**src/rtl/usr_ctrl_pkg.sv**
```systemverilog
// Shared types and constants for the USR command sequencer.
// Build option: USR_CTRL_ROTATE_EN enables op 11 as ROTATE.
package usr_ctrl_pkg;

  typedef enum logic [1:0] {
    OP_LOAD   = 2'b00,
    OP_UP     = 2'b01,
    OP_DN     = 2'b10,
    OP_ROTATE = 2'b11
  } op_e;

  localparam logic [1:0] M_LOAD = 2'b00;
  localparam logic [1:0] M_UP   = 2'b01;
  localparam logic [1:0] M_DN   = 2'b10;
  localparam logic [1:0] M_HOLD = 2'b11;

  typedef enum logic [1:0] {
    S_IDLE  = 2'b00,
    S_LOAD  = 2'b01,
    S_SHIFT = 2'b10,
    S_DONE  = 2'b11
  } state_e;

  // Op 11 is only meaningful when the rotate feature is built in.
  function automatic logic op_legal(input op_e op);
`ifdef USR_CTRL_ROTATE_EN
    op_legal = (op == op);
`else
    op_legal = (op != OP_ROTATE);
`endif
  endfunction

endpackage

```
**src/rtl/usr_shift_ctrl_if.sv**
```systemverilog
// Command, serial-in and serial-out streams of the USR sequencer.
// Build option: USR_CTRL_ROTATE_EN (no effect on this interface).
interface usr_shift_ctrl_if #(
  parameter int WIDTH = 8,
  parameter int CNT_W = 4
);

  logic             cmd_valid;
  logic             cmd_ready;
  logic [1:0]       cmd_op;
  logic [CNT_W-1:0] cmd_len;
  logic [WIDTH-1:0] cmd_data;

  logic             sin_valid;
  logic             sin_data;
  logic             sin_ready;

  logic             sout_valid;
  logic             sout_data;

  modport master (
    output cmd_valid,
    output cmd_op,
    output cmd_len,
    output cmd_data,
    output sin_valid,
    output sin_data,
    input  cmd_ready,
    input  sin_ready,
    input  sout_valid,
    input  sout_data
  );

  modport slave (
    input  cmd_valid,
    input  cmd_op,
    input  cmd_len,
    input  cmd_data,
    input  sin_valid,
    input  sin_data,
    output cmd_ready,
    output sin_ready,
    output sout_valid,
    output sout_data
  );

endinterface

```
**src/rtl/usr_shift_ctrl_cnt.sv**
```systemverilog
// Loadable down-counter of remaining shift steps.
// Build option: USR_CTRL_ROTATE_EN (no effect on this module).
module usr_shift_cnt #(
  parameter int CNT_W = 4
) (
  input  logic             clk,
  input  logic             reset,
  input  logic             load_i,
  input  logic [CNT_W-1:0] len_i,
  input  logic             dec_i,
  output logic             last_o
);

  logic [CNT_W-1:0] rem_q;
  logic [CNT_W-1:0] rem_d;

  // Next count: reload on accept, step down per shift, never wrap.
  always_comb begin
    rem_d = rem_q;
    if (load_i) begin
      rem_d = len_i;
    end else if (dec_i && (rem_q != '0)) begin
      rem_d = rem_q - 1'b1;
    end
  end

  // Count register.
  always_ff @(posedge clk) begin
    if (reset) begin
      rem_q <= '0;
    end else begin
      rem_q <= rem_d;
    end
  end

  assign last_o = (rem_q == CNT_W'(1));

endmodule

```
**src/rtl/usr_shift_ctrl.sv**
```systemverilog
// Command sequencer for an 8-bit universal shift register.
// Build option: USR_CTRL_ROTATE_EN makes op 11 a rotate, else illegal.
module usr_shift_ctrl
  import usr_ctrl_pkg::*;
#(
  parameter int WIDTH = 8,
  parameter int CNT_W = 4
) (
  input  logic             clk,
  input  logic             reset,
  usr_shift_ctrl_if.slave  bus,
  input  logic [WIDTH-1:0] usr_q,
  output logic [1:0]       usr_s,
  output logic [WIDTH-1:0] usr_i,
  output logic             usr_ser_lo,
  output logic             usr_ser_hi,
  output logic             busy,
  output logic             done,
  output logic             err
);

  state_e           state_q;
  op_e              op_q;
  logic [WIDTH-1:0] data_q;
  logic             err_q;

  logic             accept;
  op_e              cmd_op;
  logic             step;
  logic             last;
  logic             sin_rdy;
  logic             so_vld;
  logic             so_dat;
  logic [1:0]       mode;
  logic             ser_lo;
  logic             ser_hi;

  assign cmd_op = op_e'(bus.cmd_op);
  assign accept = bus.cmd_valid && (state_q == S_IDLE);

  usr_shift_cnt #(
    .CNT_W (CNT_W)
  ) u_cnt (
    .clk    (clk),
    .reset  (reset),
    .load_i (accept),
    .len_i  (bus.cmd_len),
    .dec_i  (step),
    .last_o (last)
  );

  // USR pin decode from state, op and this cycle's serial-in offer.
  always_comb begin
    mode    = M_HOLD;
    ser_lo  = 1'b0;
    ser_hi  = 1'b0;
    so_vld  = 1'b0;
    so_dat  = 1'b0;
    sin_rdy = 1'b0;
    step    = 1'b0;
    if (state_q == S_LOAD) begin
      mode = M_LOAD;
    end
    if (state_q == S_SHIFT) begin
      unique case (1'b1)
        (op_q == OP_UP): begin
          sin_rdy = 1'b1;
          if (bus.sin_valid) begin
            step   = 1'b1;
            mode   = M_UP;
            ser_lo = bus.sin_data;
            so_vld = 1'b1;
            so_dat = usr_q[WIDTH-1];
          end
        end
        (op_q == OP_DN): begin
          sin_rdy = 1'b1;
          if (bus.sin_valid) begin
            step   = 1'b1;
            mode   = M_DN;
            ser_hi = bus.sin_data;
            so_vld = 1'b1;
            so_dat = usr_q[0];
          end
        end
`ifdef USR_CTRL_ROTATE_EN
        (op_q == OP_ROTATE): begin
          step   = 1'b1;
          mode   = M_UP;
          ser_lo = usr_q[WIDTH-1];
          so_vld = 1'b1;
          so_dat = usr_q[WIDTH-1];
        end
`endif
        default: begin
          step = 1'b0;
        end
      endcase
    end
  end

  // Sequencer state, captured command and error flag.
  always_ff @(posedge clk) begin
    if (reset) begin
      state_q <= S_IDLE;
      op_q    <= OP_LOAD;
      data_q  <= '0;
      err_q   <= 1'b0;
    end else begin
      unique case (state_q)
        S_IDLE: begin
          if (accept) begin
            op_q   <= cmd_op;
            data_q <= bus.cmd_data;
            err_q  <= 1'b0;
            if (cmd_op == OP_LOAD) begin
              state_q <= S_LOAD;
            end else if (!op_legal(cmd_op)) begin
              err_q   <= 1'b1;
              state_q <= S_DONE;
            end else if (bus.cmd_len == '0) begin
              state_q <= S_DONE;
            end else begin
              state_q <= S_SHIFT;
            end
          end
        end
        S_LOAD: begin
          state_q <= S_DONE;
        end
        S_SHIFT: begin
          if (step && last) begin
            state_q <= S_DONE;
          end
        end
        S_DONE: begin
          err_q   <= 1'b0;
          state_q <= S_IDLE;
        end
        default: begin
          state_q <= S_IDLE;
        end
      endcase
    end
  end

  assign usr_s          = mode;
  assign usr_i          = data_q;
  assign usr_ser_lo     = ser_lo;
  assign usr_ser_hi     = ser_hi;
  assign bus.cmd_ready  = (state_q == S_IDLE);
  assign bus.sin_ready  = sin_rdy;
  assign bus.sout_valid = so_vld;
  assign bus.sout_data  = so_dat;
  assign busy           = (state_q != S_IDLE);
  assign done           = (state_q == S_DONE);
  assign err            = (state_q == S_DONE) && err_q;

endmodule

```
**src/flat_wrapper.sv**
```systemverilog
// flat-port wrapper written by rule: the top's interface ports become plain ports
module usr_shift_ctrl_flat import usr_ctrl_pkg::*;
#(
  parameter int WIDTH = 8,
  parameter int CNT_W = 4
)
  (clk, reset, usr_q, usr_s, usr_i, usr_ser_lo, usr_ser_hi, busy, done, err, bus_cmd_valid, bus_cmd_op, bus_cmd_len, bus_cmd_data, bus_sin_valid, bus_sin_data, bus_cmd_ready, bus_sin_ready, bus_sout_valid, bus_sout_data);
  usr_shift_ctrl_if #(.WIDTH(WIDTH), .CNT_W(CNT_W)) bus_i ();
  input  logic clk;
  input  logic reset;
  input  logic [WIDTH-1:0] usr_q;
  output logic [1:0] usr_s;
  output logic [WIDTH-1:0] usr_i;
  output logic usr_ser_lo;
  output logic usr_ser_hi;
  output logic busy;
  output logic done;
  output logic err;
  input wire logic [$bits(bus_i.cmd_valid)-1:0] bus_cmd_valid;
  input wire logic [$bits(bus_i.cmd_op)-1:0] bus_cmd_op;
  input wire logic [$bits(bus_i.cmd_len)-1:0] bus_cmd_len;
  input wire logic [$bits(bus_i.cmd_data)-1:0] bus_cmd_data;
  input wire logic [$bits(bus_i.sin_valid)-1:0] bus_sin_valid;
  input wire logic [$bits(bus_i.sin_data)-1:0] bus_sin_data;
  output wire logic [$bits(bus_i.cmd_ready)-1:0] bus_cmd_ready;
  output wire logic [$bits(bus_i.sin_ready)-1:0] bus_sin_ready;
  output wire logic [$bits(bus_i.sout_valid)-1:0] bus_sout_valid;
  output wire logic [$bits(bus_i.sout_data)-1:0] bus_sout_data;
  assign bus_i.cmd_valid = bus_cmd_valid;
  assign bus_i.cmd_op = bus_cmd_op;
  assign bus_i.cmd_len = bus_cmd_len;
  assign bus_i.cmd_data = bus_cmd_data;
  assign bus_i.sin_valid = bus_sin_valid;
  assign bus_i.sin_data = bus_sin_data;
  assign bus_cmd_ready = bus_i.cmd_ready;
  assign bus_sin_ready = bus_i.sin_ready;
  assign bus_sout_valid = bus_i.sout_valid;
  assign bus_sout_data = bus_i.sout_data;
  usr_shift_ctrl #(.WIDTH(WIDTH), .CNT_W(CNT_W)) u_core (.clk(clk), .reset(reset), .bus(bus_i), .usr_q(usr_q), .usr_s(usr_s), .usr_i(usr_i), .usr_ser_lo(usr_ser_lo), .usr_ser_hi(usr_ser_hi), .busy(busy), .done(done), .err(err));
endmodule
```
**config.mk**
```make
export PLATFORM = ihp-sg13g2
export DESIGN_NAME = usr_shift_ctrl_flat
export DESIGN_NICKNAME = d
export VERILOG_FILES = /design/src/rtl/usr_ctrl_pkg.sv /design/src/rtl/usr_shift_ctrl_if.sv /design/src/rtl/usr_shift_ctrl_cnt.sv /design/src/rtl/usr_shift_ctrl.sv /design/src/flat_wrapper.sv
export SDC_FILE = /design/constraint.sdc
export NUM_CORES = 1
export LEC_CHECK = 0
export ABC_AREA = 1
export BUFFER_PORTS_ARGS = -buffer_cell sg13g2_buf_2
export CAP_MARGIN = 10
export CORE_ASPECT_RATIO = 0.7
export CORE_MARGIN = 25
export CORE_UTILIZATION = 30
export DETAILED_ROUTE_END_ITERATION = 7
export PLACE_DENSITY = 0.56
export SLEW_MARGIN = 30
export SYNTH_ARGS = -nofsm -noshare
export SYNTH_HDL_FRONTEND = slang
export SYNTH_SLANG_ARGS = --single-unit
```
**constraint.sdc**
```tcl
create_clock -name clk -period 0.9 [get_ports clk]
set_clock_uncertainty 0.15 [all_clocks]
set_input_delay 0.045 -clock clk [delete_from_list [all_inputs] [get_ports clk]]
set_output_delay 0.045 -clock clk [all_outputs]
set_load 0.005 [all_outputs]
```
**ihp-sg13g2_excerpts/config.mk**
```make
# Some lines of ihp-sg13g2/config.mk
# A value set with ?= is a default, which the design's own settings replace.
export DONT_USE_CELLS += \
sg13g2_lgcp_1 \
sg13g2_sighold \
sg13g2_slgcp_1 \
sg13g2_dfrbp_2
export IO_PLACER_V ?= Metal2
export IO_PLACER_H ?= Metal3
export CORE_MARGIN ?= 17.5
export PLACE_DENSITY ?= 0.65
export MIN_ROUTING_LAYER    ?= Metal2
export MAX_ROUTING_LAYER    ?= Metal5
```
**ihp-sg13g2_excerpts/tech.lef**
```lef
# Some lines of ihp-sg13g2/lef/sg13g2_tech.lef
LAYER Metal1
  TYPE ROUTING ;
  DIRECTION HORIZONTAL ;
  PITCH 0.42 ;
  WIDTH 0.16 ;
END Metal1
LAYER Metal2
  TYPE ROUTING ;
  DIRECTION VERTICAL ;
  PITCH 0.48 ;
  WIDTH 0.20 ;
END Metal2
LAYER Metal3
  TYPE ROUTING ;
  DIRECTION HORIZONTAL ;
  PITCH 0.42 ;
  WIDTH 0.20 ;
END Metal3
LAYER Metal4
  TYPE ROUTING ;
  DIRECTION VERTICAL ;
  PITCH 0.48 ;
  WIDTH 0.20 ;
END Metal4
LAYER Metal5
  TYPE ROUTING ;
  DIRECTION HORIZONTAL ;
  PITCH 0.42 ;
  WIDTH 0.20 ;
END Metal5
# Some lines of ihp-sg13g2/lef/sg13g2_stdcell.lef
SITE CoreSite
  CLASS CORE ;
  SIZE 0.48 BY 3.78 ;
END CoreSite
```
**ihp-sg13g2_excerpts/setRC.tcl**
```tcl
# Some lines of ihp-sg13g2/setRC.tcl
# Resistance in kohm and capacitance in pF, per um of wire. Final timing uses extracted values instead.
set_layer_rc -layer Metal2 -resistance 2.53519E-03 -capacitance 1.69121E-04
set_layer_rc -layer Metal3 -resistance 1.54329E-03 -capacitance 1.82832E-04
set_layer_rc -layer Metal4 -resistance 6.31424E-04 -capacitance 1.66454E-04
set_layer_rc -layer Metal5 -resistance 6.84051E-04 -capacitance 8.57431E-05
set_wire_rc -signal -resistance 2.07259E-03 -capacitance 1.73072E-04
set_wire_rc -clock -resistance 2.48603E-03 -capacitance 1.44812E-04
```
**ihp-sg13g2_excerpts/cells.lib**
```liberty
/* Excerpt of the cell library that the flow read, with its values unchanged. Cells: for some kinds
   of gate, the type with the most instances after synthesis of the first run. It also covers part
   of the worst setup path after layout of the first run. Delay tables are given for some arcs of
   that path, cut to the rows and columns near its slews and loads. Of an arc's conditions, only
   those that set its delay on the path are kept. The other tables are samples, cut to their first
   index points. Everything else is left out. */
/* ihp-sg13g2/lib/sg13g2_stdcell_typ_1p20V_25C.lib */
library (sg13g2_stdcell_typ_1p20V_25C) {
  delay_model : table_lookup;
  capacitive_load_unit (1,pf);
  leakage_power_unit : "1pW";
  time_unit : "1ns";
  voltage_unit : "1V";
  nom_temperature : 25;
  nom_voltage : 1.2;
  operating_conditions (sg13g2_stdcell_typ_1p20V_25C) {
    process : 1;
    temperature : 25;
    voltage : 1.2;
  }
  power_lut_template (POWER_7x7ds1) {
    variable_1 : input_transition_time;
    variable_2 : total_output_net_capacitance;
  }
  lu_table_template (TIMING_DELAY_7x7ds1) {
    variable_1 : input_net_transition;
    variable_2 : total_output_net_capacitance;
  }
  power_lut_template (passive_POWER_7x1ds1) {
    variable_1 : input_transition_time;
  }
  cell (sg13g2_a21oi_1) {
    area : 9.072;
    cell_leakage_power : 114.477;
    pin (Y) {
      direction : "output";
      function : "!((A1*A2)+B1)";
      max_capacitance : 0.3;
      internal_power () {
        related_pin : "B1";
        rise_power (POWER_7x7ds1) {
          index_1 ("0.0186, 0.0966, 0.174");
          index_2 ("0.001, 0.0234, 0.039");
          values ( \
            "0.00220478, 0.00264468, 0.0026041", \
            "0.00214634, 0.00240001, 0.00244723", \
            "0.00229774, 0.00232475, 0.00238325" \
          );
        }
      }
    }
    pin (A1) {
      direction : "input";
      capacitance : 0.00301392;
    }
    pin (A2) {
      direction : "input";
      capacitance : 0.00304949;
    }
    pin (B1) {
      direction : "input";
      capacitance : 0.00287829;
    }
  }
  cell (sg13g2_a21oi_2) {
    area : 14.5152;
    pin (Y) {
      direction : "output";
      function : "!((A1*A2)+B1)";
      max_capacitance : 0.6;
      timing () {
        related_pin : "B1";
        timing_sense : negative_unate;
        timing_type : combinational;
        when : "(A1 * !A2)";
        cell_rise (TIMING_DELAY_7x7ds1) {
          index_1 ("0.0186, 0.0966");
          index_2 ("0.001, 0.0468");
          values ( \
            "0.0401992, 0.177198", \
            "0.0660543, 0.212434" \
          );
        }
      }
    }
    pin (A1) {
      direction : "input";
      capacitance : 0.00581304;
    }
    pin (A2) {
      direction : "input";
      capacitance : 0.00608028;
    }
    pin (B1) {
      direction : "input";
      capacitance : 0.00564011;
    }
  }
  cell (sg13g2_and2_2) {
    area : 10.8864;
    pin (X) {
      direction : "output";
      function : "(A*B)";
      max_capacitance : 0.6;
      timing () {
        related_pin : "A";
        timing_sense : positive_unate;
        timing_type : combinational;
        cell_rise (TIMING_DELAY_7x7ds1) {
          index_1 ("0.0186, 0.0966");
          index_2 ("0.001, 0.0468, 0.078");
          values ( \
            "0.0820807, 0.159907, 0.203916", \
            "0.118442, 0.19711, 0.241118" \
          );
        }
      }
    }
    pin (A) {
      direction : "input";
      capacitance : 0.00253864;
    }
    pin (B) {
      direction : "input";
      capacitance : 0.00255322;
    }
  }
  cell (sg13g2_buf_2) {
    area : 9.072;
    pin (X) {
      direction : "output";
      function : "A";
      max_capacitance : 0.6;
      timing () {
        related_pin : "A";
        timing_sense : positive_unate;
        timing_type : combinational;
        cell_rise (TIMING_DELAY_7x7ds1) {
          index_1 ("0.0186, 0.0966");
          index_2 ("0.001, 0.0468");
          values ( \
            "0.0560683, 0.126202", \
            "0.0935084, 0.164723" \
          );
        }
      }
    }
    pin (A) {
      direction : "input";
      capacitance : 0.00261926;
    }
  }
  cell (sg13g2_dfrbpq_1) {
    area : 48.9888;
    cell_leakage_power : 510.516;
    pin (Q) {
      direction : "output";
      function : "IQ";
      max_capacitance : 0.3;
    }
    pin (CLK) {
      direction : "input";
      capacitance : 0.00276968;
      internal_power () {
        rise_power (passive_POWER_7x1ds1) {
          index_1 ("0.0186, 0.0966, 0.174");
          values ( \
            "0.0110468, 0.0106605, 0.0106869" \
          );
        }
      }
    }
    pin (D) {
      direction : "input";
      capacitance : 0.00141962;
    }
    pin (RESET_B) {
      direction : "input";
      capacitance : 0.00508666;
    }
    ff (IQ,IQN) {
      clear : "RESET_B'";
      clocked_on : "CLK";
      next_state : "D";
    }
  }
  cell (sg13g2_dfrbpq_2) {
    area : 50.8032;
    pin (Q) {
      direction : "output";
      function : "IQ";
      max_capacitance : 0.6;
      timing () {
        related_pin : "CLK";
        timing_sense : non_unate;
        timing_type : rising_edge;
        cell_fall (TIMING_DELAY_7x7ds1) {
          index_1 ("0.0186, 0.0966, 0.174");
          index_2 ("0.001, 0.0468, 0.078");
          values ( \
            "0.166796, 0.229169, 0.264228", \
            "0.204373, 0.266674, 0.301771", \
            "0.229688, 0.291984, 0.327085" \
          );
        }
      }
    }
    pin (CLK) {
      direction : "input";
      capacitance : 0.00277906;
    }
    pin (D) {
      direction : "input";
      capacitance : 0.00142328;
    }
    pin (RESET_B) {
      direction : "input";
      capacitance : 0.00513072;
    }
    ff (IQ,IQN) {
      clear : "RESET_B'";
      clocked_on : "CLK";
      next_state : "D";
    }
  }
  cell (sg13g2_inv_1) {
    area : 5.4432;
    cell_leakage_power : 63.0032;
    pin (Y) {
      direction : "output";
      function : "!(A)";
      max_capacitance : 0.3;
    }
    pin (A) {
      direction : "input";
      capacitance : 0.00286745;
    }
  }
  cell (sg13g2_inv_2) {
    area : 7.2576;
    pin (Y) {
      direction : "output";
      function : "!(A)";
      max_capacitance : 0.6;
      timing () {
        related_pin : "A";
        timing_sense : negative_unate;
        timing_type : combinational;
        cell_fall (TIMING_DELAY_7x7ds1) {
          index_1 ("0.0186, 0.0966");
          index_2 ("0.001, 0.0468");
          values ( \
            "0.0173028, 0.0716669", \
            "0.0342181, 0.117249" \
          );
        }
      }
    }
    pin (A) {
      direction : "input";
      capacitance : 0.00567488;
    }
  }
  cell (sg13g2_inv_4) {
    area : 10.8864;
    pin (Y) {
      direction : "output";
      function : "!(A)";
      max_capacitance : 1.2;
      timing () {
        related_pin : "A";
        timing_sense : negative_unate;
        timing_type : combinational;
        cell_rise (TIMING_DELAY_7x7ds1) {
          index_1 ("0.0186, 0.0966, 0.174");
          index_2 ("0.001, 0.0936");
          values ( \
            "0.01671, 0.0844096", \
            "0.031066, 0.126824", \
            "0.0379709, 0.16034" \
          );
        }
      }
    }
    pin (A) {
      direction : "input";
      capacitance : 0.0112211;
    }
  }
  cell (sg13g2_nand2_2) {
    area : 10.8864;
    pin (Y) {
      direction : "output";
      function : "!(A*B)";
      max_capacitance : 0.6;
      timing () {
        related_pin : "A";
        timing_sense : negative_unate;
        timing_type : combinational;
        cell_fall (TIMING_DELAY_7x7ds1) {
          index_1 ("0.0186, 0.0966");
          index_2 ("0.001, 0.0468");
          values ( \
            "0.027759, 0.128487", \
            "0.0486642, 0.169885" \
          );
        }
      }
    }
    pin (A) {
      direction : "input";
      capacitance : 0.00559162;
    }
    pin (B) {
      direction : "input";
      capacitance : 0.00571313;
    }
  }
}
```
Use of the excerpt's cells after synthesis of the first run
{ "synth_cell_usage": {"columns": ["cell_type", "n", "total_area_um2"], "rows": [
  ["inv_1", 22, 119.8],
  ["a21oi_1", 20, 181.4],
  ["dfrbpq_1", 17, 832.8],
  ["nand2_2", 4, 43.5],
  ["inv_2", 2, 14.5],
  ["a21oi_2", 1, 14.5],
  ["and2_2", 1, 10.9],
  ["inv_4", 1, 10.9],
  ["buf_2", 1, 9.1],
  ["types not in the excerpt (14)", 62, 540.7],
  ["total", 131, 1778.1]
]} }

Cell delays on the worst setup path of the routed design of the first run
Extracted parasitics: loads include the wires, and delays are computed at the effective capacitance, not at the whole load.
{ "layout_launch": {"kind": "flip-flop to output port", "launch_clk_at_ns": 0.1838} }
{ "layout_arcs": {"columns": ["cell_type", "pins", "edges", "input_wire_delay_ns", "input_transition_ns", "load_pF", "arc_delay_ns"], "rows": [
  ["dfrbpq_2", "CLK -> Q", "rise -> fall", 0.0000, 0.0382, 0.0295, 0.2149],
  ["inv_4", "A -> Y", "fall -> rise", 0.0001, 0.0576, 0.0062, 0.0285],
  ["nand2_2", "A -> Y", "rise -> fall", 0.0000, 0.0211, 0.0116, 0.0517],
  ["a21oi_2", "B1 -> Y", "fall -> rise", 0.0001, 0.0482, 0.0065, 0.0668],
  ["buf_2", "A -> X", "rise -> rise", 0.0000, 0.0561, 0.0068, 0.0830],
  ["and2_2", "A -> X", "rise -> rise", 0.0001, 0.0271, 0.0125, 0.1056],
  ["inv_2", "A -> Y", "rise -> fall", 0.0002, 0.0427, 0.0071, 0.0309],
  ["a21oi_2", "B1 -> Y", "fall -> rise", 0.0001, 0.0205, 0.0040, 0.0499],
  ["buf_2", "A -> X", "rise -> rise", 0.0000, 0.0473, 0.0085, 0.0813]
]} }
{ "layout_path_end": {"arrival_time_ns": 0.8973, "required_ns": 0.7050, "setup_slack_ns": -0.1923} }

==> results of run 1 <==
## Yosys cell counts
cell type,count,area [µm²]
nand2_2,4,43.55
buf_1,1,7.258
inv_4,1,10.89
buf_4,2,29.03
buf_2,1,9.072
a21oi_2,1,14.52
nor4_1,2,21.77
dfrbpq_1,17,832.8
inv_1,22,119.8
tiehi,1,7.258
nand2b_1,1,9.072
nor2_2,2,21.77
and2_2,1,10.89
nand2_1,17,123.4
and2_1,2,18.14
nand3b_1,1,12.70
inv_2,2,14.52
o21ai_1,12,108.9
a21oi_1,20,181.4
nor2_1,5,36.29
nor3_1,4,36.29
nand3_1,8,72.58
nor2b_1,4,36.29
## layer usage
| layer | vias up | routed length [µm] |
|---|---|---|
| Metal3 | 12 | 2052 |
| Metal2 | 484 | 2589 |
| Metal4 | 0 | 42 |
| Metal1 | 649 | - |
| Metal5 | - | 0 |
## worst max path at each step
stage / endpoint / slack (ns)
2_1_floorplan: u_core.u_cnt.rem_q[1] / -0.08
3_3_place_gp: u_core.u_cnt.rem_q[1] / -0.11
3_5_place_dp: u_core.u_cnt.rem_q[1] / -0.10
4_1_cts: bus_sout_data / -0.20
5_1_grt: bus_sout_data / -0.28
6_report: bus_sout_data / -0.19
## metrics by stage
| stage | setup TNS, ns | std cells | setup WS (ns) | utilization [%] | hold WS, ns |
|---|---|---|---|---|---|
| global route | -5.458 | 249 | -0.2774 | 55.36 | 0.03016 |
| global placement | -1.251 | 214 | -0.1067 | 44.64 | 0.03665 |
| CTS | -3.083 | 246 | -0.2046 | 53.19 | 0.01499 |
| finish | -3.609 | 249 | -0.1923 | 55.36 | 0.02231 |
| floorplan | -0.6299 | 147 | -0.08489 | - | -0.04628 |
| detailed placement | -1.457 | 214 | -0.1007 | 44.64 | 0.03795 |
## cell families after synthesis
family	Yosys count
compound gates	33
other cells	1
buf+inv	29
simple gates	51
flops	17
## layout make-up
cell class                      count  area share, %
Tie cell                           17          4.040
Timing Repair Buffer               98          33.63
Clock inverter                      3         0.5348
Multi-Input combinational cell     84          26.74
Inverter                           25          5.110
Sequential cell                    17          27.57
Clock buffer                        5          2.377
## power by group through the flow
stage               combinational (mW)  clock, mW  sequential (mW)
floorplan                        0.272          0             1.19
finish                           0.609      0.395             1.18
global route                     0.681      0.440             1.19
global placement                 0.455          0             1.19
detailed placement               0.458          0             1.19
CTS                              0.537      0.408             1.18
## placed cells by master (no fill, tap or decap), types with 2 or more instances in the layout
master and n:
nor2_2 2, and2_1 2, tiehi 17, nor3_2 4, nor2_1 5, nor2b_1 4
dfrbpq_2 5, dlygate4sd3_1 17, o21ai_1 12, nand2_1 12, inv_4 2, a21oi_2 5
buf_4 6, inv_2 5, dfrbpq_1 12, nor4_1 2, nand3_1 8, inv_1 21
a21oi_1 16, buf_1 31, nand2_2 9, buf_8 2, buf_2 46
## critical path, delay by kind of cell (launching register included)
kind	cells	cell delay, ns
flops	1	0.21
simple gates	2	0.16
compound gates	2	0.12
buf+inv	4	0.22
## sequential cells by signal, indices dropped and copies added (netlist names)
name / count
u_core.usr_i: 8
u_core.state_q: 2
u_core.u_cnt.rem_q: 4
u_core.op_q: 2
u_core.err_q: 1
## what timing repair did
item,4_1_cts,5_1_grt
setup buffers,8,6
resized for setup,15,17
endpoints found under the setup margin,26,28
pin swaps,4,5
hold buffers,17,0
hold endpoints to repair,15,0
==> out/qor.log, run 1 <==
qor: power_and_ir_drop.power.ir.vdd_worst 14880 µV
qor: global_routing.global_route.peak_usage_layer Metal2
qor: clocking.clockBufferDepth 2
qor: placed_design.placedInstanceArea 0.002462 mm²
qor: timing.pins_over_their_fanout_limit 0
qor: setup_path.timing.critical_path.required 0.70 ns
qor: finish.total_inserted_antenna_cells 0
qor: setup_path.cp_cell_sequence inv_4 -> nand2_2 -> a21oi_2 -> buf_2 -> and2_2 -> inv_2 -> a21oi_2 -> buf_2
qor: die.core_area 0.005516 mm²
qor: clocking.cts.root.buffer_cell buf_4
qor: power_and_ir_drop.power.share.sequential 54.1%
qor: global_routing.globalRouteTotalUtil 3.992%
qor: clocking.number_of_buffers_created_by_cts 5
qor: global_routing.gr-total-overflow 0
qor: worst_hold_path.timing.hold.worst.start reset
qor: die.fp.dieArea 0.01625 mm²
qor: power_and_ir_drop.netSwitchingFraction 23.15%
qor: global_routing.global_route_wire_length_before_repair 7.214 mm
qor: synthesis.seq_area_frac_synth 46.84%
qor: global_routing.globalRoutemetal2Util 9.740%
qor: synthesis.post_synth_and_or_nand_nor_area_fraction 24.90%
qor: die.die-width 142.0 µm
qor: clocking.htree_levels 2
qor: synthesis.synth_cell_types 23
qor: power_and_ir_drop.cell_internal_pwr 1.682 mW
qor: route.detailedRoute.firstIterationViolations 41
qor: setup_path.timing.rr.start u_core.state_q[0]
qor: power_and_ir_drop.p_comb_share 27.8%
qor: placed_design.port_buffers 39
qor: die.fp-row-count 16
qor: finish.drive_above_1_share 35.34%
qor: global_routing.maximum_number_of_pins_on_one_net_before_global_route_repair 8
qor: route.routed_vias 1145
qor: worst_hold_path.worst_hold_path.endpoint u_core.u_cnt.rem_q[2]
qor: route.postRouteWirelength 4.684 mm
qor: finish.fillCellCount 326
qor: status.violations negative setup slack
qor: status.status finished, violations left
qor: synthesis.yosysWarnings 1
qor: timing.setup_viol 28
qor: power_and_ir_drop.clockPowerShare 18.1%
qor: timing.final.period_utilization 121.4%
qor: timing.setup_repair_after_global_routing_missed_its_margin true
qor: worst_hold_path.hp-class in -> reg
qor: run.cap_violations 0
qor: finish.design_area 0.003054 mm²
qor: synthesis.syn_inst 131
qor: setup_path.crit_fanout 4
qor: clocking.clock_sink_count 17
qor: setup_path.crit_path_end_kind primary output
qor: clocking.cts.reportedPaths.clkPinSlew 0.04 ns
qor: synthesis.synth.cell_area 0.001778 mm²
qor: worst_hold_path.worst_hold_path_stage_count 5
qor: setup_path.critical-path-max-stage-delay 0.21 ns
qor: timing.final_period_minus_worst_setup_slack 1.092 ns
qor: route.post_drt_wl_per_cell 18.81 µm
qor: route.drtPass1Iterations 4
qor: power_and_ir_drop.p_switching 0.5066 mW
qor: placed_design.gp_routability_congestion 0.5266
qor: route.avgViaCountPerCell 4.598
qor: global_routing.initial_antenna_violation_count 0
qor: global_routing.grt.metal3_usage 6.618%
qor: timing.max_freq 915.5 MHz
qor: timing.hold_viol_final 0
qor: clocking.tritoncts built
qor: placed_design.place_hpwl 3.666 mm
qor: die.tap-cell-count 0
qor: setup_path.critPathArrivalTime 0.90 ns
qor: synthesis.post_synthesis_area_per_instance 13.57 µm²
qor: timing.max_slew_headroom_at_the_worst_pin 93.07%
qor: setup_path.reg2reg_path_depth 7
qor: route.route.detailed.drc 0
qor: setup_path.destination_of_the_worst_register_to_register_timing_path u_core.u_cnt.rem_q[3]
qor: global_routing.metal4_usage 0%
qor: global_routing.first_global_vias 1268
qor: synthesis.combinational_family_with_the_most_area_after_synthesis simple AND/OR/NAND/NOR gates
qor: setup_path.worst-setup-path-type reg -> out
qor: clocking.clk-insertion-delay-late 0.18 ns
qor: power_and_ir_drop.power_dens_cells 716.8 mW/mm²
qor: finish.regArea 841.9 µm²
qor: synthesis.multiplexer_area_fraction_after_synthesis 0%
qor: finish.multi_input_comb_area 816.5 µm²
qor: timing.post_route_setup_slack -0.1923 ns
qor: power_and_ir_drop.power_total 2.189 mW
qor: finish.finalNetCount 275
qor: route.drtAntennaViolNets 0
qor: setup_path.reg2reg_setup_slack -0.18 ns
qor: finish.areaGrowthSynthToFinish 71.73%
qor: die.boundaryPins 46
qor: die.initial_core_util 32.24%
qor: timing.worstMarginPinSlew 0.1739 ns
qor: synthesis.synthXorXnorAreaFrac 0%
qor: timing.slew_viol_final 0
qor: die.die_h 114.4 µm
qor: power_and_ir_drop.p_leak 173.6 nW
qor: setup_path.timing.critical_path.slowest_stage_cell dfrbpq_2
qor: setup_path.critical_path_origin u_core.state_q[0]
qor: synthesis.synth.ff_latch_count 17
qor: synthesis.synth-compound-area-share 17.14%
qor: setup_path.start_kind flop
Note: power is estimated with default switching activity, not from simulation.
==> run 2: changes to the inputs <==
--- a/config.mk
+++ b/config.mk
@@ -16,4 +16,5 @@
 export SLEW_MARGIN = 30
 export SYNTH_ARGS = -nofsm -noshare
 export SYNTH_HDL_FRONTEND = slang
+export SYNTH_HIERARCHICAL = 1
 export SYNTH_SLANG_ARGS = --single-unit
==> run 2 against run 1 <==
Against the previous run:
- the run ends with negative hold slack, negative setup slack unresolved
- design area hardly changed
- synthesized cell count is 3.8% lower
- combinational power is 2% lower
- wire length is 5.3% higher
==> out/qor.log, run 2 <==
qor: status.status finished, violations left
qor: status.violations negative hold slack, negative setup slack
qor: die.die_h 113.6 µm [-0.69%]
qor: timing.final_period_minus_worst_setup_slack 1.100 ns [+0.007904 ns]
qor: placed_design.place_hpwl 3.609 mm [-1.5%]
qor: power_and_ir_drop.p_leak 169.6 nW [-2.3%]
qor: synthesis.multiplexer_area_fraction_after_synthesis 0% [unchanged]
qor: route.avgViaCountPerCell 4.866 [+5.8%]
qor: placed_design.gp_routability_congestion 0.5242 [-0.46%]
qor: synthesis.syn_inst 126 [-3.8%]
qor: synthesis.yosys-top-cells-count inv_1 (21), a21oi_1 (19), dfrbpq_1 (17), nand2_1 (15), o21ai_1 (12)
qor: finish.total_inserted_antenna_cells 0 [unchanged]
qor: timing.fin_worst_hold_slack -0.1017 ns [-0.1240 ns]
qor: timing.final.setup.tns -3.868 ns [-0.2591 ns]
qor: synthesis.yosysWarnings 5 [+4]
qor: die.fp.dieArea 0.01601 mm² [-1.5%]
qor: route.drtPass1Iterations 4 [unchanged]
qor: clocking.clockBufferDepth 2 [unchanged]
qor: setup_path.reg2reg_setup_slack -0.20 ns [-0.02 ns]
qor: timing.max_freq 908.9 MHz [-0.72%]
qor: finish.drive_above_1_share 39.92% [+4.6 points]
qor: route.drtAntennaViolNets 0 [unchanged]
qor: synthesis.seq_area_frac_synth 48.01% [+1.2 points]
qor: clocking.cts.root.buffer_cell buf_4
qor: die.initial_core_util 31.78% [-0.45 points]
qor: setup_path.crit_path_end_kind flop
qor: timing.max_slew_headroom_at_the_worst_pin 95.13% [+2.1 points]
qor: finish.layout_common_cells buf_2 (48), buf_1 (22), inv_1 (18)
qor: finish.largest_reg_flops 8 [unchanged]
qor: clocking.htree_levels 2 [unchanged]
qor: synthesis.synth_cell_types 20 [-13%]
qor: synthesis.synth.ff_latch_count 17 [unchanged]
qor: synthesis.synth.cell_area 0.001735 mm² [-2.4%]
qor: timing.worstMarginPinSlew 0.1221 ns [-0.05177 ns]
qor: setup_path.endpoint u_core/u_cnt/rem_q[2]
qor: timing.setup_viol 28 [unchanged]
qor: synthesis.synthXorXnorAreaFrac 1.674% [+1.7 points]
qor: die.boundaryPins 46 [unchanged]
qor: timing.slew_viol_final 0 [unchanged]
qor: synthesis.synth_top_cell_by_area dfrbpq_1
qor: synthesis.synth-compound-area-share 17.05% [-0.093 points]
qor: timing.final.period_utilization 122.2% [+0.88 points]
qor: clocking.number_of_buffers_created_by_cts 5 [unchanged]
qor: finish.design_area 0.003052 mm² [about the same]
qor: clocking.postCtsHoldBufs 17 [unchanged]
qor: global_routing.gr-total-overflow 0 [unchanged]
qor: clocking.clock_sink_count 17 [unchanged]
qor: setup_path.destination_of_the_worst_register_to_register_timing_path u_core/u_cnt/rem_q[2]
qor: die.die-width 140.9 µm [-0.80%]
qor: setup_path.worst-setup-path-type reg -> reg
qor: die.core_area 0.005458 mm² [-1.1%]
qor: route.detailedRoute.firstIterationViolations 57 [+39%]
qor: route.post_drt_wl_per_cell 20.73 µm [+10%]
qor: setup_path.reg2reg_path_depth 9 [+2]
qor: setup_path.critical_path_origin u_core/state_q[0]
qor: timing.setup_repair_after_global_routing_missed_its_margin true
qor: timing.pins_over_their_fanout_limit 0 [unchanged]
qor: die.fp-row-count 16 [unchanged]
qor: setup_path.critPathArrivalTime 1.01 ns [+0.11 ns]
qor: timing.hold_viol_final 7 [+7]
qor: global_routing.globalRouteTotalUtil 4.222% [+0.23 points]
qor: placed_design.port_buffers 39 [unchanged]
qor: die.tap-cell-count 0 [unchanged]
qor: finish.areaGrowthSynthToFinish 75.94%
qor: synthesis.synth.area.top_cells dfrbpq_1 (48%), a21oi_1 (9.9%), inv_1 (6.6%)
qor: setup_path.timing.rr.start u_core/state_q[0]
qor: worst_hold_path.hp-class in -> reg
qor: synthesis.synth.most_common_cell inv_1
qor: synthesis.combinational_family_with_the_most_area_after_synthesis simple AND/OR/NAND/NOR gates
qor: synthesis.post_synth_and_or_nand_nor_area_fraction 24.06% [-0.84 points]
qor: clocking.tritoncts built
qor: synthesis.synth_largest_type_area_fraction 48.01% [+1.2 points]
qor: placed_design.placedInstanceArea 0.002420 mm² [-1.7%]
qor: power_and_ir_drop.power_total 2.176 mW [-0.59%]
qor: synthesis.synth-main-ff-cell dfrbpq_1
qor: setup_path.timing.critical_path.required 0.81 ns [+0.11 ns]
qor: global_routing.maximum_number_of_pins_on_one_net_before_global_route_repair 9 [+1]
qor: global_routing.initial_antenna_violation_count 0 [unchanged]
qor: power_and_ir_drop.power_dens_cells 713.0 mW/mm² [-0.53%]
qor: timing.post_route_setup_slack -0.2002 ns [-0.007904 ns]
qor: setup_path.start_kind flop
qor: setup_path.crit_fanout 4 [unchanged]
qor: route.route.detailed.drc 0 [unchanged]
qor: synthesis.post_synthesis_area_per_instance 13.77 µm² [+1.4%]
qor: global_routing.global_route_wire_length_before_repair 7.344 mm [+1.8%]
qor: run.cap_violations 0 [unchanged]
qor: finish.final_common_cell buf_2
qor: route.routed_vias 1158 [+1.1%]
qor: global_routing.first_global_vias 1200 [-5.4%]
qor: clocking.cts.reportedPaths.clkPinSlew 0.04 ns [about the same]
qor: power_and_ir_drop.power.ir.vdd_worst 4774 µV [-68%]
qor: route.postRouteWirelength 4.934 mm [+5.3%]
qor: clocking.clk-insertion-delay-late 0.19 ns [about the same]
qor: finish.finalNetCount 264 [-4.0%]
-- run 2: critical path, stage by stage (launching register included) --
cell and delay, ns:
dfrbpq_2 0.21, inv_2 0.04, nand2_2 0.07, a21oi_2 0.08, nand2_2 0.08, inv_4 0.04, nand3_1 0.12, nor2_2 0.08
nor2b_1 0.04, a21oi_1 0.07
-- run 2: power by group --
part | total (mW) | internal, mW | switching (mW)
sequential | 1.17 | 1.13 | 0.0394
combinational | 0.594 | 0.324 | 0.271
clock | 0.408 | 0.214 | 0.193
-- run 2: routing by layer --
layer	GRT usage, %	up-vias	wire length [µm]
Metal5	0	-	0
Metal4	0.1190	0	78
Metal3	6.006	12	1929
Metal2	11.52	522	2925
Metal1	-	624	-
-- run 2: final cells by class --
cell class	instances	area (µm²)
clock buffers	5	72.58
clock inverters	3	16.33
fillers	327	2406
inverters	22	150.6
multi-input cells	83	832.8
flip-flops and latches	17	838.3
tie cells	17	123.4
repair buffers	91	1018
-- run 2: cell families (layout without fill, tap and decap cells) --
logic type / count (synthesis) / after routing
other: 2 / 17
and+or+nand+nor: 49 / 49
xor gates and xnor gates: 2 / 2
buffers and inverters: 24 / 121
DFF: 17 / 17
AOI/OAI and AO/OA: 32 / 32
-- run 2: per-stage QoR --
stage          util [%]  setup WS (ns)  std cells
4_1_cts           54.52        -0.1870        234
6_report          55.92        -0.2002        238
5_1_grt           55.92        -0.2944        238
2_1_floorplan         -       -0.09549        141
3_5_place_dp      44.35        -0.1607        206
3_3_place_gp      44.35        -0.1137        206
-- run 2: how the worst min path moves through the flow --
stage | from | endpoint | slack (ns) | depth (start not counted)
2_1_floorplan | reset | u_core/u_cnt/rem_q[1] | -0.05 | 1
3_3_place_gp | reset | u_core/u_cnt/rem_q[1] | 0.08 | 2
3_5_place_dp | reset | u_core/u_cnt/rem_q[3] | 0.08 | 2
4_1_cts | bus_cmd_op[1] | u_core/err_q | 0.001 | 4
5_1_grt | reset | u_core/u_cnt/rem_q[3] | -0.1 | 2
6_report | reset | u_core/u_cnt/rem_q[3] | -0.10 | 2
-- run 2: timing repair --
item                       in CTS  in global routing
setup buffers                   4                  6
hold endpoints to repair       17                  5
gates resized for setup        25                 13
setup endpoints to repair      28                 28
pin swaps                       5                 12
==> run 3: changes to the inputs <==
--- a/config.mk
+++ b/config.mk
@@ -11,8 +11,10 @@
 export CORE_ASPECT_RATIO = 0.7
 export CORE_MARGIN = 25
 export CORE_UTILIZATION = 30
+export CTS_CLUSTER_SIZE = 7
 export DETAILED_ROUTE_END_ITERATION = 7
 export PLACE_DENSITY = 0.56
+export RECOVER_POWER = 50
 export SLEW_MARGIN = 30
 export SYNTH_ARGS = -nofsm -noshare
 export SYNTH_HDL_FRONTEND = slang
==> run 3 against run 2 <==
Against the previous run:
- wire length fell by 0.10%
- clock power hardly changed
- first-iteration DRC count up 3.5%
- via count unchanged
- register-to-register slack about the same
- the flow still finishes with violations (negative hold slack, negative setup slack)
- design area fell by 0.24%
- sequential cell count is the same
- worst setup slack about the same
- die area stayed put
- utilization down 0.13 points
- combinational power fell by 0.7%
- largest cell class unchanged
==> out/qor.log, run 3 (synthesis gave the netlist of run 2 again) <==
qor: setup_path.destination_of_the_worst_register_to_register_timing_path u_core/u_cnt/rem_q[2]
qor: power_and_ir_drop.power.ir.vdd_worst 4774 µV [about the same]
qor: timing.max_slew_headroom_at_the_worst_pin 95.13% [unchanged]
qor: timing.final.period_utilization 122.2% [about the same]
qor: global_routing.global_route_wire_length_before_repair 7.344 mm [unchanged]
qor: finish.final_common_cell buf_2
qor: timing.setup_repair_after_global_routing_missed_its_margin true
qor: die.tap-cell-count 0 [unchanged]
qor: finish.layout_common_cells buf_2 (44), buf_1 (26), inv_1 (18)
qor: finish.areaGrowthSynthToFinish 75.52%
qor: global_routing.initial_antenna_violation_count 0 [unchanged]
qor: finish.finalNetCount 264 [unchanged]
qor: die.fp-row-count 16 [unchanged]
qor: clocking.tritoncts built
qor: setup_path.reg2reg_setup_slack -0.20 ns [about the same]
qor: placed_design.place_hpwl 3.609 mm [unchanged]
qor: die.boundaryPins 46 [unchanged]
qor: finish.final_util 55.78% [-0.13 points]
qor: power_and_ir_drop.p_switching 0.5031 mW [about the same]
qor: global_routing.globalRouteTotalUtil 4.222% [unchanged]
qor: global_routing.gr-total-overflow 0 [unchanged]
qor: route.route.detailed.drc 0 [unchanged]
qor: setup_path.critPathArrivalTime 1.01 ns [about the same]
qor: setup_path.crit_path_end_kind flop
qor: clocking.clockBufferDepth 2 [unchanged]
qor: timing.max_freq 908.9 MHz [about the same]
qor: worst_hold_path.timing.hold.worst.start reset
qor: clocking.number_of_buffers_created_by_cts 5 [unchanged]
qor: die.initial_core_util 31.78% [unchanged]
qor: placed_design.gp_routability_congestion 0.5242 [unchanged]
qor: die.core_area 0.005458 mm² [unchanged]
qor: clocking.postCtsHoldBufs 17 [unchanged]
qor: timing.final_period_minus_worst_setup_slack 1.100 ns [+0.000008000 ns]
qor: setup_path.start_kind flop
qor: setup_path.crit_fanout 4 [unchanged]
qor: status.violations negative hold slack, negative setup slack
qor: power_and_ir_drop.netSwitchingFraction 23.17% [+0.025 points]
qor: finish.largest_reg_flops 8 [unchanged]
qor: route.drtAntennaViolNets 0 [unchanged]
qor: clocking.clk-insertion-delay-late 0.19 ns [about the same]
qor: timing.post_route_setup_slack -0.2002 ns [-0.000008000 ns]
qor: run.cap_violations 0 [unchanged]
qor: route.routed_vias 1158 [unchanged]
qor: power_and_ir_drop.p_leak 169.2 nW [-0.19%]
qor: route.post_drt_wl_per_cell 20.71 µm [-0.10%]
qor: timing.worstMarginPinSlew 0.1221 ns [unchanged]
qor: global_routing.maximum_number_of_pins_on_one_net_before_global_route_repair 9 [unchanged]
qor: clocking.clock_sink_count 17 [unchanged]
qor: route.detailedRoute.firstIterationViolations 59 [+3.5%]
qor: timing.setup_viol 28 [unchanged]
qor: die.die_h 113.6 µm [unchanged]
qor: power_and_ir_drop.power.share.sequential 54.0% [about the same]
qor: setup_path.worst-setup-path-type reg -> reg
qor: clocking.htree_levels 2 [unchanged]
qor: power_and_ir_drop.p_comb_share 27.2% [about the same]
qor: die.fp.dieArea 0.01601 mm² [unchanged]
qor: worst_hold_path.hp-class in -> reg
qor: timing.fin_worst_hold_slack -0.1017 ns [+0.000002000 ns]
qor: finish.drive_above_1_share 38.24% [-1.7 points]
qor: die.die-width 140.9 µm [unchanged]
qor: route.postRouteWirelength 4.929 mm [-0.10%]
qor: timing.pins_over_their_fanout_limit 0 [unchanged]
qor: clocking.cts.root.buffer_cell buf_4
qor: finish.design_area 0.003045 mm² [-0.24%]
qor: finish.total_inserted_antenna_cells 0 [unchanged]
qor: timing.slew_viol_final 0 [unchanged]
qor: clocking.cts.reportedPaths.clkPinSlew 0.04 ns [about the same]
qor: power_and_ir_drop.clockPowerShare 18.8% [about the same]
qor: setup_path.timing.rr.start u_core/state_q[0]
qor: route.avgViaCountPerCell 4.866 [unchanged]
qor: placed_design.placedInstanceArea 0.002420 mm² [unchanged]
qor: placed_design.port_buffers 39 [unchanged]
qor: setup_path.reg2reg_path_depth 9 [unchanged]
qor: worst_hold_path.worst_hold_path.endpoint u_core/u_cnt/rem_q[3]
qor: route.drtPass1Iterations 4 [unchanged]
qor: status.status finished, violations left
qor: timing.hold_viol_final 7 [unchanged]
qor: power_and_ir_drop.power_dens_cells 713.2 mW/mm² [about the same]
qor: setup_path.timing.critical_path.required 0.81 ns [about the same]
qor: global_routing.first_global_vias 1200 [unchanged]
qor: worst_hold_path.worst_hold_path_stage_count 2 [unchanged]
qor: power_and_ir_drop.cell_internal_pwr 1.668 mW [-0.23%]
[run 3: changes by cell type in the layout (fill, tap and decap cells not counted)]
cell   before  now
buf_2      48   44
buf_1      22   26
[run 3: cell type report]
class	instances	area (µm²)
Clock buffer	5	72.58
Tie cell	17	123.4
Sequential cell	17	838.3
Clock inverter	3	16.33
Multi-Input combinational cell	83	832.8
Fill cell	330	2413
Inverter	22	150.6
Timing Repair Buffer	91	1011
[run 3: repair_timing]
action	CTS	global route
setup buffers	4	6
hold endpoints to repair	17	5
endpoints found under the setup margin	28	28
cloned	0	0
resized for setup	25	13
pin swaps	5	12
[run 3: critical path: stages, from the launching register on]
cell      delay [ns]
dfrbpq_2        0.21
inv_2           0.04
nand2_2         0.07
a21oi_2         0.08
nand2_2         0.08
inv_4           0.04
nand3_1         0.12
nor2_2          0.08
nor2b_1         0.04
a21oi_1         0.07
[run 3: worst max-delay path by stage]
stage | startpoint | endpoint | slack (ns) | depth (start not counted)
after floorplan | u_core/state_q[0] | u_core/u_cnt/rem_q[2] | -0.1 | 9
after global placement | u_core/state_q[0] | u_core/u_cnt/rem_q[2] | -0.11 | 9
after detailed placement | u_core/state_q[0] | u_core/u_cnt/rem_q[2] | -0.16 | 9
after CTS | u_core/state_q[0] | usr_ser_hi | -0.19 | 6
after global routing | u_core/state_q[0] | u_core/u_cnt/rem_q[2] | -0.29 | 9
final | u_core/state_q[0] | u_core/u_cnt/rem_q[2] | -0.20 | 9
[run 3: through the flow]
stage	instances	hold WS [ns]	setup slack (ns)	power [mW]	setup TNS (ns)
5_1_grt	238	-0.09884	-0.2944	2.278	-5.663
4_1_cts	234	0.001033	-0.1870	2.132	-3.145
2_1_floorplan	141	-0.05228	-0.09549	1.379	-0.2612
3_5_place_dp	206	0.07505	-0.1607	1.587	-1.194
6_report	238	-0.1017	-0.2002	2.171	-3.868
3_3_place_gp	206	0.07797	-0.1137	1.581	-0.8010
[run 3: power by group through the flow]
| stage | Combinational (mW) | Sequential [mW] | Clock [mW] |
|---|---|---|---|
| after floorplan | 0.197 | 1.18 | 0 |
| after global placement | 0.398 | 1.18 | 0 |
| after detailed placement | 0.402 | 1.18 | 0 |
| after CTS | 0.538 | 1.17 | 0.420 |
| after global routing | 0.642 | 1.18 | 0.455 |
| final | 0.590 | 1.17 | 0.408 |
[run 3: layer usage]
layer | GRT usage (%) | wire, µm
Metal4 | 0.1190 | 78
Metal5 | 0 | 0
Metal3 | 6.006 | 1929
Metal2 | 11.52 | 2921
